--- config.mk ---
export PLATFORM = ihp-sg13g2
export DESIGN_NAME = nfc_rx_deframer
export DESIGN_NICKNAME = d
export VERILOG_FILES = /design/src/rtl/nfc_rx_deframer.sv
export SDC_FILE = /design/constraint.sdc
export NUM_CORES = 1
export LEC_CHECK = 0
export BUFFER_PORTS_ARGS = -buffer_cell sg13g2_buf_2
export CORE_UTILIZATION = 40
export CTS_CLUSTER_SIZE = 6
export DETAILED_ROUTE_END_ITERATION = 10
export PLACE_DENSITY = 0.65
export SLEW_MARGIN = 30
export SYNTH_ARGS = -nofsm -noshare
export SYNTH_HDL_FRONTEND = slang
export SYNTH_SLANG_ARGS = --single-unit
--- constraint.sdc ---
create_clock -name clk -period 2.45 [get_ports clk]
set_input_delay 0.1225 -clock clk [delete_from_list [all_inputs] [get_ports clk]]
set_output_delay 0.1225 -clock clk [all_outputs]
set_load 0.03 [all_outputs]
--- src/rtl/nfc_rx_deframer.sv ---
// nfc_rx_deframer: recovers start/8-data/stop framed bytes from the demodulated nfc receive stream.
// Synchronised, majority-filtered input feeds a mid-bit sampling FSM with a valid/ready byte output.
module nfc_rx_deframer #(
    parameter int BIT_CYCLES = 100,
    parameter int CNT_W      = 16
) (
    input  logic       clk,
    input  logic       rst,
    input  logic       rx_in,
    output logic [7:0] data_out,
    output logic       data_valid,
    input  logic       data_ready,
    output logic       frame_err,
    output logic       overrun,
    output logic       busy
);
    typedef enum logic [2:0] {IDLE, START, DATA, STOP, RECOVER} state_t;

    localparam logic [CNT_W-1:0] HALF = CNT_W'(BIT_CYCLES / 2 - 1);
    localparam logic [CNT_W-1:0] LAST = CNT_W'(BIT_CYCLES - 1);

    state_t           state, state_n;
    logic [1:0]       sync;
    logic [2:0]       hist;
    logic             rx_f, rx_fd;
    logic [CNT_W-1:0] cnt, cnt_n;
    logic [2:0]       bit_idx, idx_n;
    logic [7:0]       shift_reg, sh_n;
    logic             deliver, bad;

    assign rx_f = (hist[0] & hist[1]) | (hist[0] & hist[2]) | (hist[1] & hist[2]);
    assign busy = state != IDLE;

    always_comb begin
        state_n = state;
        cnt_n   = cnt + 1'b1;
        idx_n   = bit_idx;
        sh_n    = shift_reg;
        deliver = 1'b0;
        bad     = 1'b0;
        case (state)
            IDLE: begin
                cnt_n   = '0;
                state_n = (rx_f & ~rx_fd) ? START : IDLE;
            end
            START: if (cnt == HALF) begin
                cnt_n   = '0;
                idx_n   = 3'd0;
                state_n = rx_f ? DATA : IDLE;
            end
            DATA: if (cnt == LAST) begin
                cnt_n          = '0;
                sh_n[bit_idx]  = rx_f;
                idx_n          = bit_idx + 3'd1;
                state_n        = (bit_idx == 3'd7) ? STOP : DATA;
            end
            STOP: if (cnt == LAST) begin
                cnt_n   = '0;
                deliver = ~rx_f;
                bad     = rx_f;
                state_n = rx_f ? RECOVER : IDLE;
            end
            RECOVER: begin
                cnt_n   = '0;
                state_n = rx_f ? RECOVER : IDLE;
            end
            default: state_n = IDLE;
        endcase
    end

    always_ff @(posedge clk) begin
        if (rst) state <= IDLE;
        else     state <= state_n;
    end

    always_ff @(posedge clk) begin
        if (rst) begin
            sync       <= '0;
            hist       <= '0;
            rx_fd      <= 1'b0;
            cnt        <= '0;
            bit_idx    <= '0;
            shift_reg  <= '0;
            data_out   <= '0;
            data_valid <= 1'b0;
            frame_err  <= 1'b0;
            overrun    <= 1'b0;
        end else begin
            sync      <= {sync[0], rx_in};
            hist      <= {hist[1:0], sync[1]};
            rx_fd     <= rx_f;
            cnt       <= cnt_n;
            bit_idx   <= idx_n;
            shift_reg <= sh_n;
            frame_err <= bad;
            if (deliver && (!data_valid || data_ready)) begin
                data_out   <= sh_n;
                data_valid <= 1'b1;
            end else if (data_valid && data_ready) begin
                data_valid <= 1'b0;
            end
            // a completed byte that cannot be held is dropped and remembered
            if (deliver && data_valid && !data_ready) overrun <= 1'b1;
        end
    end
endmodule

==> results of run 1 <==
kinds of logic (layout without fill, tap and decap cells):
group           Yosys count  count (layout)  share of synthesized area
other cells               1              47                    0.00164
flops                    47              47                      0.522
buf+inv                  18              43                     0.0415
xor+xnor                 15              15                     0.0493
simple gates            135             135                      0.291
compound gates           29              29                     0.0625
mux                       8               8                     0.0329
metrics by stage:
step / setup WS, ps / std cells
after CTS: 775 / 324
after floorplan: 1200 / 299
after detailed placement: 795 / 314
after global placement: 875 / 314
after global routing: 639 / 324
final: 834 / 324
path summary, 6_finish.rpt:
path	cells past startpoint	from	to	slack, ps
worst max-delay path	5	cnt[2]$_SDFF_PP0_	data_out[0]$_SDFFE_PP0P_	830
worst min-delay path	2	rx_in	sync[0]$_SDFF_PP0_	50
worst max register to register	5	cnt[2]$_SDFF_PP0_	data_out[0]$_SDFFE_PP0P_	830
worst min register to register	1	sync[1]$_SDFF_PP0_	hist[0]$_SDFF_PP0_	270
layer usage:
layer / track usage / vias to the layer above
Metal1: - / 1007
Metal2: 0.124 / 807
Metal3: 0.0838 / 31
Metal4: 0.000713 / 0
Metal5: 0 / -
report_power, final:
group / switching, W / internal (W)
registers: 0.000000586 / 0.00104
clock network: 0.000162 / 0.000136
logic: 0.0000150 / 0.00000768
total: 0.000177 / 0.00118
layout by cell type, fill, tap and decap left out:
cell type  count
dfrbpq_1      47
tiehi         47
nor2_1        29
nor2b_1       17
o21ai_1       16
buf_2         15
nand4_1       14
nand2b_1      12
nand2_1       12
buf_1         12
xor2_1        11
buf_4          9
and2_1         8
a21oi_1        8
mux2_1         8
nand3_1        8
nor3_1         7
inv_1          7
or4_1          5
and3_1         4
or2_1          4
nand3b_1       4
xnor2_1        4
and4_1         3
nor4_1         3
a22oi_1        3
or3_1          2
a21o_1         2
nor4_2         1
nor2_2         1
and4_2         1
critical path, cell delays in order, from the launching register on:
cell and delay, ps:
dfrbpq_1 220, or4_1 230, nor4_2 220, nand4_1 460, buf_1 230, o21ai_1 130
area by class of cell:
cell class,count,share of cell area
repair buffers,27,0.0450
inverters,6,0.00659
tie cells,47,0.0688
clock buffers,9,0.0264
multi-input cells,187,0.388
clock inverters,1,0.00110
flip-flops and latches,47,0.464
==> impl_metrics.env, run 1 <==
export IMPL_fp_row_count=27
export IMPL_gp_congestion=0.476
export IMPL_max_clock_freq_ghz=0.619
export IMPL_vias=1845
export IMPL_largest_reg_flops=16
export IMPL_outcome="finished clean"
export IMPL_worst_ep_required_time_ps=2550
export IMPL_ff_latch_area_sq_um=2300
export IMPL_cts_hold_buf=0
export IMPL_multi_input_area_sq_um=1920
export IMPL_fin_nets=329
export IMPL_critPathCaptureType="flip-flop"
export IMPL_rsz0062_at_grt="false"
export IMPL_fin_crit_sh=0.660
export IMPL_ys_warn_count=1
export IMPL_synth_top_area_frac=0.522
export IMPL_drc=0
export IMPL_power_density_nw_per_um2=274
export IMPL_cts_root_buffer="buf_4"
export IMPL_layout_drive_gt1_share=0.0833
export IMPL_clock_sinks=47
export IMPL_cts_max_level=3
export IMPL_fin_skew_ps=5.13
export IMPL_portBuffers=15
export IMPL_synthTopCellsByCount="dfrbpq_1, nor2_1, nor2b_1"
export IMPL_clk_path_buf_depth=2
export IMPL_avgSynthCellArea_sq_um=17.4
export IMPL_clock_latency_ps=230
export IMPL_synth_top_cell_by_area="dfrbpq_1"
export IMPL_tap_cells=0
export IMPL_tightest_slew_ps=451
export IMPL_synth_flop_cell="dfrbpq_1"
export IMPL_placed_area_sq_um=4820
export IMPL_slew_violations=0
export IMPL_worstPathMaxFanout=8
export IMPL_core_area_sq_um=10700
export IMPL_clkTransAtPathRegs_ps=40
export IMPL_dpl_hpwl_mm=5.21
export IMPL_total_power_w=0.00136
export IMPL_dieWidth_microns=140
export IMPL_hold_viol_final=0
export IMPL_dr_wl_metal4_microns=175
export IMPL_synth_seq_cells=47
export IMPL_post_synth_top_count_cell="dfrbpq_1"
export IMPL_maxCapViolations=0
export IMPL_relSlewSlack=0.820
export IMPL_drt_wl_total_mm=6.75
export IMPL_start_util=0.413
export IMPL_power_leakage_nw=371
export IMPL_setup_viol=0
export IMPL_topRoutingLayerUsed="Metal4"
export IMPL_hp_class="primary input to flip-flop"
export IMPL_die_height_microns=140
export IMPL_grt_usage=0.0509
export IMPL_area_delta_synth_final_pct=12.3
export IMPL_firstDrtPassIters=4
export IMPL_crit_type="flip-flop to flip-flop"
export IMPL_fillerInstances=642
export IMPL_vias_per_cell=5.69
export IMPL_antenna_found_initial=0
export IMPL_avgRoutedWirePerCell_microns=20.8
export IMPL_drtIter0Drc=73
export IMPL_yosys_top_cells_area="dfrbpq_1, nor2_1, xor2_1"
export IMPL_cts_setup_buffers=0
export IMPL_cts_resized=0
export IMPL_netlist_area_sq_um=4410
export IMPL_pin_count=16
export IMPL_stdcell_area_sq_um=4960
export IMPL_yosysUniqueCellTypes=31
export IMPL_peakVddDrop_mv=2.11
export IMPL_drv_fanout=0
export IMPL_yosysSeqAreaShare=0.522
export IMPL_worstPathArrival_ps=1710
export IMPL_cts_buffers=9
export IMPL_fp_dieArea_sq_um=19600
export IMPL_timing_hold_ws_ps=45.2
export IMPL_cts_tree="done"
export IMPL_period_needed_ps=1620
export IMPL_postRouteAntennaNets=0
export IMPL_synthCells=253
export IMPL_grt_pass1_vias=1910
export IMPL_cp_start_kind="flip-flop"
export IMPL_grt_pass1_wl_mm=11.2
export IMPL_grt_max_degree=9
export IMPL_antenna_cells=0
export IMPL_grt_ovfl_total=0
export IMPL_fin_util=0.464
export IMPL_wl_metal2_mm=3.42
export IMPL_fin_setup_tns_ps=0
export IMPL_wl_metal3_mm=3.15
No activity file was read; power rests on OpenSTA's default activity.
==> inputs of run 2 (changes only) <==
==> constraint.sdc (replaced) <==
create_clock -name clk -period 1.7 [get_ports clk]
set_input_delay 0.085 -clock clk [delete_from_list [all_inputs] [get_ports clk]]
set_output_delay 0.085 -clock clk [all_outputs]
set_load 0.03 [all_outputs]
==> run 2 against run 1 <==
Net effect: die area stayed put; sequential cell count unchanged; maximum frequency is 11% higher; combinational power is 49% higher; total power up 45%; register-to-register slack got worse by 590 ps; largest cell class unchanged.
==> impl_metrics.env, run 2 (same netlist as run 1, synthesis figures left out) <==
export IMPL_outcome="finished clean"
export IMPL_clock_power_share=0.224
export IMPL_drc=0
export IMPL_r2r_slack_ps=240
export IMPL_portBuffers=15
export IMPL_multi_input_area_sq_um=1920
export IMPL_p_comb_frac=0.017
export IMPL_slew_violations=0
export IMPL_cts_tree="done"
export IMPL_rr_worst_depth=5
export IMPL_grt_max_degree=9
export IMPL_dpl_hpwl_mm=5.24
export IMPL_drtIter0Drc=109
export IMPL_tightest_slew_ps=321
export IMPL_fin_ws_ps=239
export IMPL_setup_viol=0
export IMPL_drt_wl_total_mm=6.84
export IMPL_gp_congestion=0.466
export IMPL_fin_skew_ps=7.81
export IMPL_peakVddDrop_mv=4.58
export IMPL_grt_pass1_vias=2001
export IMPL_cts_resized=0
export IMPL_postRouteAntennaNets=0
export IMPL_grt_pass1_wl_mm=11.6
export IMPL_firstDrtPassIters=4
export IMPL_fillerInstances=639
export IMPL_fin_nets=333
export IMPL_total_power_w=0.00197
export IMPL_max_clock_freq_ghz=0.685
export IMPL_largest_reg_flops=16
export IMPL_swShare=0.135
export IMPL_pwr_share_seq=0.759
export IMPL_pin_count=16
export IMPL_rsz0062_at_grt="false"
export IMPL_grt_usage=0.0524
export IMPL_fp_row_count=27
export IMPL_hold_viol_final=0
export IMPL_avgRoutedWirePerCell_microns=20.9
export IMPL_fin_setup_tns_ps=0
export IMPL_worstPathMaxFanout=7
export IMPL_ff_latch_area_sq_um=2300
export IMPL_vias_per_cell=5.83
export IMPL_worst_ep_required_time_ps=1810
export IMPL_clock_latency_ps=230
export IMPL_die_height_microns=140
export IMPL_critPathCaptureType="flip-flop"
export IMPL_antenna_cells=0
export IMPL_vias=1911
export IMPL_placed_area_sq_um=4840
export IMPL_power_density_nw_per_um2=394
export IMPL_fin_crit_sh=0.859
export IMPL_drv_fanout=0
export IMPL_cts_root_buffer="buf_4"
export IMPL_period_needed_ps=1460
export IMPL_final_cell_mix="dfrbpq_1, tiehi, nor2_1, nor2b_1, o21ai_1"
export IMPL_p_switching_w=0.000266
export IMPL_min_path_cells=3
export IMPL_start_util=0.413
export IMPL_post_place_ws_ps=237
export IMPL_clock_sinks=47
export IMPL_min_delay_start="data_ready"
export IMPL_maxCapViolations=0
export IMPL_area_delta_synth_final_pct=13.2
export IMPL_core_area_sq_um=10700
export IMPL_layout_drive_gt1_share=0.0823
export IMPL_r2r_start="cnt[2]$_SDFF_PP0_"
export IMPL_cellInternalPower_w=0.00170
export IMPL_crit_type="flip-flop to flip-flop"
export IMPL_power_leakage_nw=370
export IMPL_grt_ovfl_total=0
export IMPL_hp_class="primary input to flip-flop"
export IMPL_stdcell_area_sq_um=5000
export IMPL_cts_buffers=9
export IMPL_relSlewSlack=0.872
export IMPL_tap_cells=0
export IMPL_antenna_found_initial=0
export IMPL_cp_start_kind="flip-flop"
export IMPL_fp_dieArea_sq_um=19600
export IMPL_clk_path_buf_depth=2
export IMPL_clkTransAtPathRegs_ps=50
export IMPL_timing_hold_ws_ps=88.0
export IMPL_worstPathArrival_ps=1570
export IMPL_cts_max_level=3
export IMPL_cts_setup_buffers=0
export IMPL_hold_end="data_valid$_SDFFE_PP0P_"
export IMPL_r2r_end="bit_idx[0]$_SDFFE_PP0P_"
export IMPL_dieWidth_microns=140
## run 2: cell types whose count changed in the layout (fill, tap and decap cells not counted)
cell / change
buf_1: +3
dlygate4sd3_1: +1
## run 2: layout make-up
cell class	instances	share of cell area
tie	47	0.0683
inverter	6	0.00654
sequential	47	0.461
multi-input combinational	187	0.385
clock inverter	1	0.00109
timing repair buffer	31	0.0523
clock buffer	9	0.0262
## run 2: layer usage
metal	track usage	routed length (microns)	up-vias
Metal1	-	-	1014
Metal3	0.0881	3230	50
Metal5	0	0	-
Metal2	0.126	3360	847
Metal4	0	256	0
## run 2: timing repair
action                                  in CTS  in global routing
endpoints found under the setup margin       0                  0
hold buffers                                 1                  0
hold endpoints to repair                     1                  0
## run 2: power by group through the flow
stage / clock network, W / logic [W] / registers, W
after floorplan: 0 / 0.0000253 / 0.00151
after global placement: 0 / 0.0000312 / 0.00152
after detailed placement: 0 / 0.0000312 / 0.00151
after CTS: 0.000463 / 0.0000326 / 0.00149
after global routing: 0.000503 / 0.0000397 / 0.00149
final: 0.000441 / 0.0000339 / 0.00149
## run 2: metrics by stage
stage	util	std cells
final	0.468	328
after global routing	0.468	328
after CTS	0.468	328
after detailed placement	0.453	317
after global placement	0.453	317
after floorplan	-	299
## run 2: how the worst max path moves through the flow
stage	start	endpoint	slack (ps)	cells past startpoint
after floorplan	cnt[2]$_SDFF_PP0_	shift_reg[2]$_SDFF_PP0_	450	6
after global placement	cnt[2]$_SDFF_PP0_	shift_reg[6]$_SDFF_PP0_	290	5
after detailed placement	cnt[2]$_SDFF_PP0_	shift_reg[6]$_SDFF_PP0_	240	5
after CTS	cnt[2]$_SDFF_PP0_	shift_reg[6]$_SDFF_PP0_	230	5
after global routing	cnt[2]$_SDFF_PP0_	shift_reg[2]$_SDFF_PP0_	80	5
final	cnt[2]$_SDFF_PP0_	bit_idx[0]$_SDFFE_PP0P_	240	5
## run 2: critical path, stage by stage (launching register included)
cell and delay (ps):
dfrbpq_1 220, or4_1 230, nor4_2 230, nand4_1 350, or4_1 250, a21oi_1 80
==> inputs of run 3 (changes only) <==
==> constraint.sdc (replaced) <==
create_clock -name clk -period 1.45 [get_ports clk]
set_input_delay 0.0725 -clock clk [delete_from_list [all_inputs] [get_ports clk]]
set_output_delay 0.0725 -clock clk [all_outputs]
set_load 0.03 [all_outputs]
==> run 3 against run 2 <==
Net effect: first-iteration DRC count is 45% higher; critical path depth is 2 higher; sequential share of layout area is 0.50 points lower; routed wire length is 2.3% higher; worst setup slack worse by 110 ps; worst hold slack worse by 60 ps; register-to-register slack worse by 110 ps; die area stayed put; clock power is 15% higher; global-route usage is 0.082 points higher; sequential cell count stayed put; critical path type unchanged; critical endpoint is now state[1]$_SDFFE_PP0P_; largest power group unchanged.
==> impl_metrics.env, run 3 (same netlist as run 1, synthesis figures left out) <==
export IMPL_slew_violations=0
export IMPL_hold_end="bit_idx[0]$_SDFFE_PP0P_"
export IMPL_fin_skew_ps=7.02
export IMPL_fin_crit_sh=0.914
export IMPL_critPathCaptureType="flip-flop"
export IMPL_drv_fanout=0
export IMPL_tightest_slew_ps=317
export IMPL_pwr_share_seq=0.762
export IMPL_clkTransAtPathRegs_ps=50
export IMPL_fin_ws_ps=125
export IMPL_r2r_start="cnt[3]$_SDFF_PP0_"
export IMPL_drtIter0Drc=158
export IMPL_grt_max_degree=9
export IMPL_cts_tree="done"
export IMPL_cts_root_buffer="buf_4"
export IMPL_drt_wl_total_mm=7.00
export IMPL_fin_util=0.473
export IMPL_clk_path_buf_depth=2
export IMPL_vias_per_cell=5.68
export IMPL_relSlewSlack=0.873
export IMPL_min_path_cells=2
export IMPL_clock_power_share=0.221
export IMPL_antenna_cells=0
export IMPL_crit_type="flip-flop to flip-flop"
export IMPL_fp_dieArea_sq_um=19600
export IMPL_hp_class="primary input to flip-flop"
export IMPL_grt_ovfl_total=0
export IMPL_peakVddDrop_mv=5.54
export IMPL_cts_max_level=3
export IMPL_grt_usage=0.0532
export IMPL_r2r_slack_ps=130
export IMPL_tap_cells=0
export IMPL_p_comb_frac=0.018
export IMPL_min_delay_start="rst"
export IMPL_swShare=0.132
export IMPL_portBuffers=15
export IMPL_start_util=0.413
export IMPL_core_area_sq_um=10700
export IMPL_gp_congestion=0.466
export IMPL_rr_worst_depth=7
export IMPL_worst_ep_required_time_ps=1550
export IMPL_fin_setup_tns_ps=0
export IMPL_pin_count=16
export IMPL_clock_latency_ps=230
export IMPL_avgRoutedWirePerCell_microns=20.9
export IMPL_worstPathMaxFanout=7
export IMPL_maxCapViolations=0
export IMPL_cts_buffers=9
export IMPL_rsz0062_at_grt="false"
export IMPL_max_clock_freq_ghz=0.755
export IMPL_post_place_ws_ps=110
export IMPL_grt_pass1_wl_mm=11.9
export IMPL_largest_reg_flops=16
export IMPL_fin_nets=340
export IMPL_cp_start_kind="flip-flop"
export IMPL_period_needed_ps=1320
export IMPL_dieWidth_microns=140
export IMPL_drc=0
export IMPL_cellInternalPower_w=0.00200
export IMPL_outcome="finished clean"
export IMPL_die_height_microns=140
export IMPL_firstDrtPassIters=4
export IMPL_setup_viol=0
export IMPL_dpl_hpwl_mm=5.47
export IMPL_layout_drive_gt1_share=0.0866
export IMPL_total_power_w=0.00230
export IMPL_power_density_nw_per_um2=456
export IMPL_power_leakage_nw=362
export IMPL_hold_viol_final=0
export IMPL_fp_row_count=27
export IMPL_worstPathArrival_ps=1430
export IMPL_p_switching_w=0.000304
export IMPL_vias=1903
export IMPL_postRouteAntennaNets=0
export IMPL_r2r_end="state[1]$_SDFFE_PP0P_"
export IMPL_clock_sinks=47
export IMPL_area_delta_synth_final_pct=14.4
export IMPL_grt_pass1_vias=2022
export IMPL_antenna_found_initial=0
export IMPL_final_cell_mix="dfrbpq_1, tiehi, nor2_1, buf_1"
run 3: worst max-delay path, cell delays in order, from the launching register on:
cell      delay (ps)
dfrbpq_1         210
or4_1            220
nor4_2            90
buf_2            140
buf_1            130
nand3_1          150
or4_1            190
a21oi_1           70
run 3: through the flow:
stage | std cells | hold slack (ps) | area, sq um
2_1_floorplan | 299 | 163 | 4750
6_report | 335 | 28.3 | 5050
4_1_cts | 335 | 21.7 | 5050
5_1_grt | 335 | 23.4 | 5050
3_3_place_gp | 324 | 228 | 4900
3_5_place_dp | 324 | 229 | 4900
run 3: power by group through the flow:
stage / Sequential (W) / Clock, W / Combinational [W]
3_5_place_dp: 0.00178 / 0 / 0.0000370
6_report: 0.00175 / 0.000508 / 0.0000404
5_1_grt: 0.00175 / 0.000573 / 0.0000465
3_3_place_gp: 0.00178 / 0 / 0.0000364
2_1_floorplan: 0.00178 / 0 / 0.0000296
4_1_cts: 0.00175 / 0.000528 / 0.0000386
run 3: routing by layer:
metal | global-route usage | routed length (microns) | vias to the layer above
Metal5 | 0 | 23 | -
Metal2 | 0.132 | 3460 | 825
Metal1 | - | - | 1032
Metal4 | 0 | 248 | 2
Metal3 | 0.0861 | 3270 | 44
run 3: repair_timing:
item | 4_1_cts | 5_1_grt
resized for setup | 0 | 1
endpoints found under the hold margin | 1 | 0
hold buffers | 1 | 0
setup endpoints to repair | 0 | 8
setup buffers | 0 | 0
run 3: worst max-delay path by stage:
| stage | from | end | slack (ps) | cells past startpoint |
|---|---|---|---|---|
| 6_report | cnt[3]$_SDFF_PP0_ | state[1]$_SDFFE_PP0P_ | 130 | 7 |
| 5_1_grt | cnt[3]$_SDFF_PP0_ | shift_reg[5]$_SDFF_PP0_ | 10 | 7 |
| 4_1_cts | cnt[3]$_SDFF_PP0_ | state[1]$_SDFFE_PP0P_ | 90 | 7 |
| 3_5_place_dp | cnt[3]$_SDFF_PP0_ | state[1]$_SDFFE_PP0P_ | 110 | 7 |
| 3_3_place_gp | cnt[3]$_SDFF_PP0_ | overrun$_SDFFE_PP0P_ | 130 | 7 |
| 2_1_floorplan | cnt[2]$_SDFF_PP0_ | shift_reg[2]$_SDFF_PP0_ | 200 | 6 |
run 3: layout make-up:
type,instances,area [sq um]
sequential,47,2300
clock buffer,9,131
inverter,6,32.7
timing repair buffer,38,316
multi-input combinational,187,1920
tie,47,341
fill,661,5630
clock inverter,1,5.44
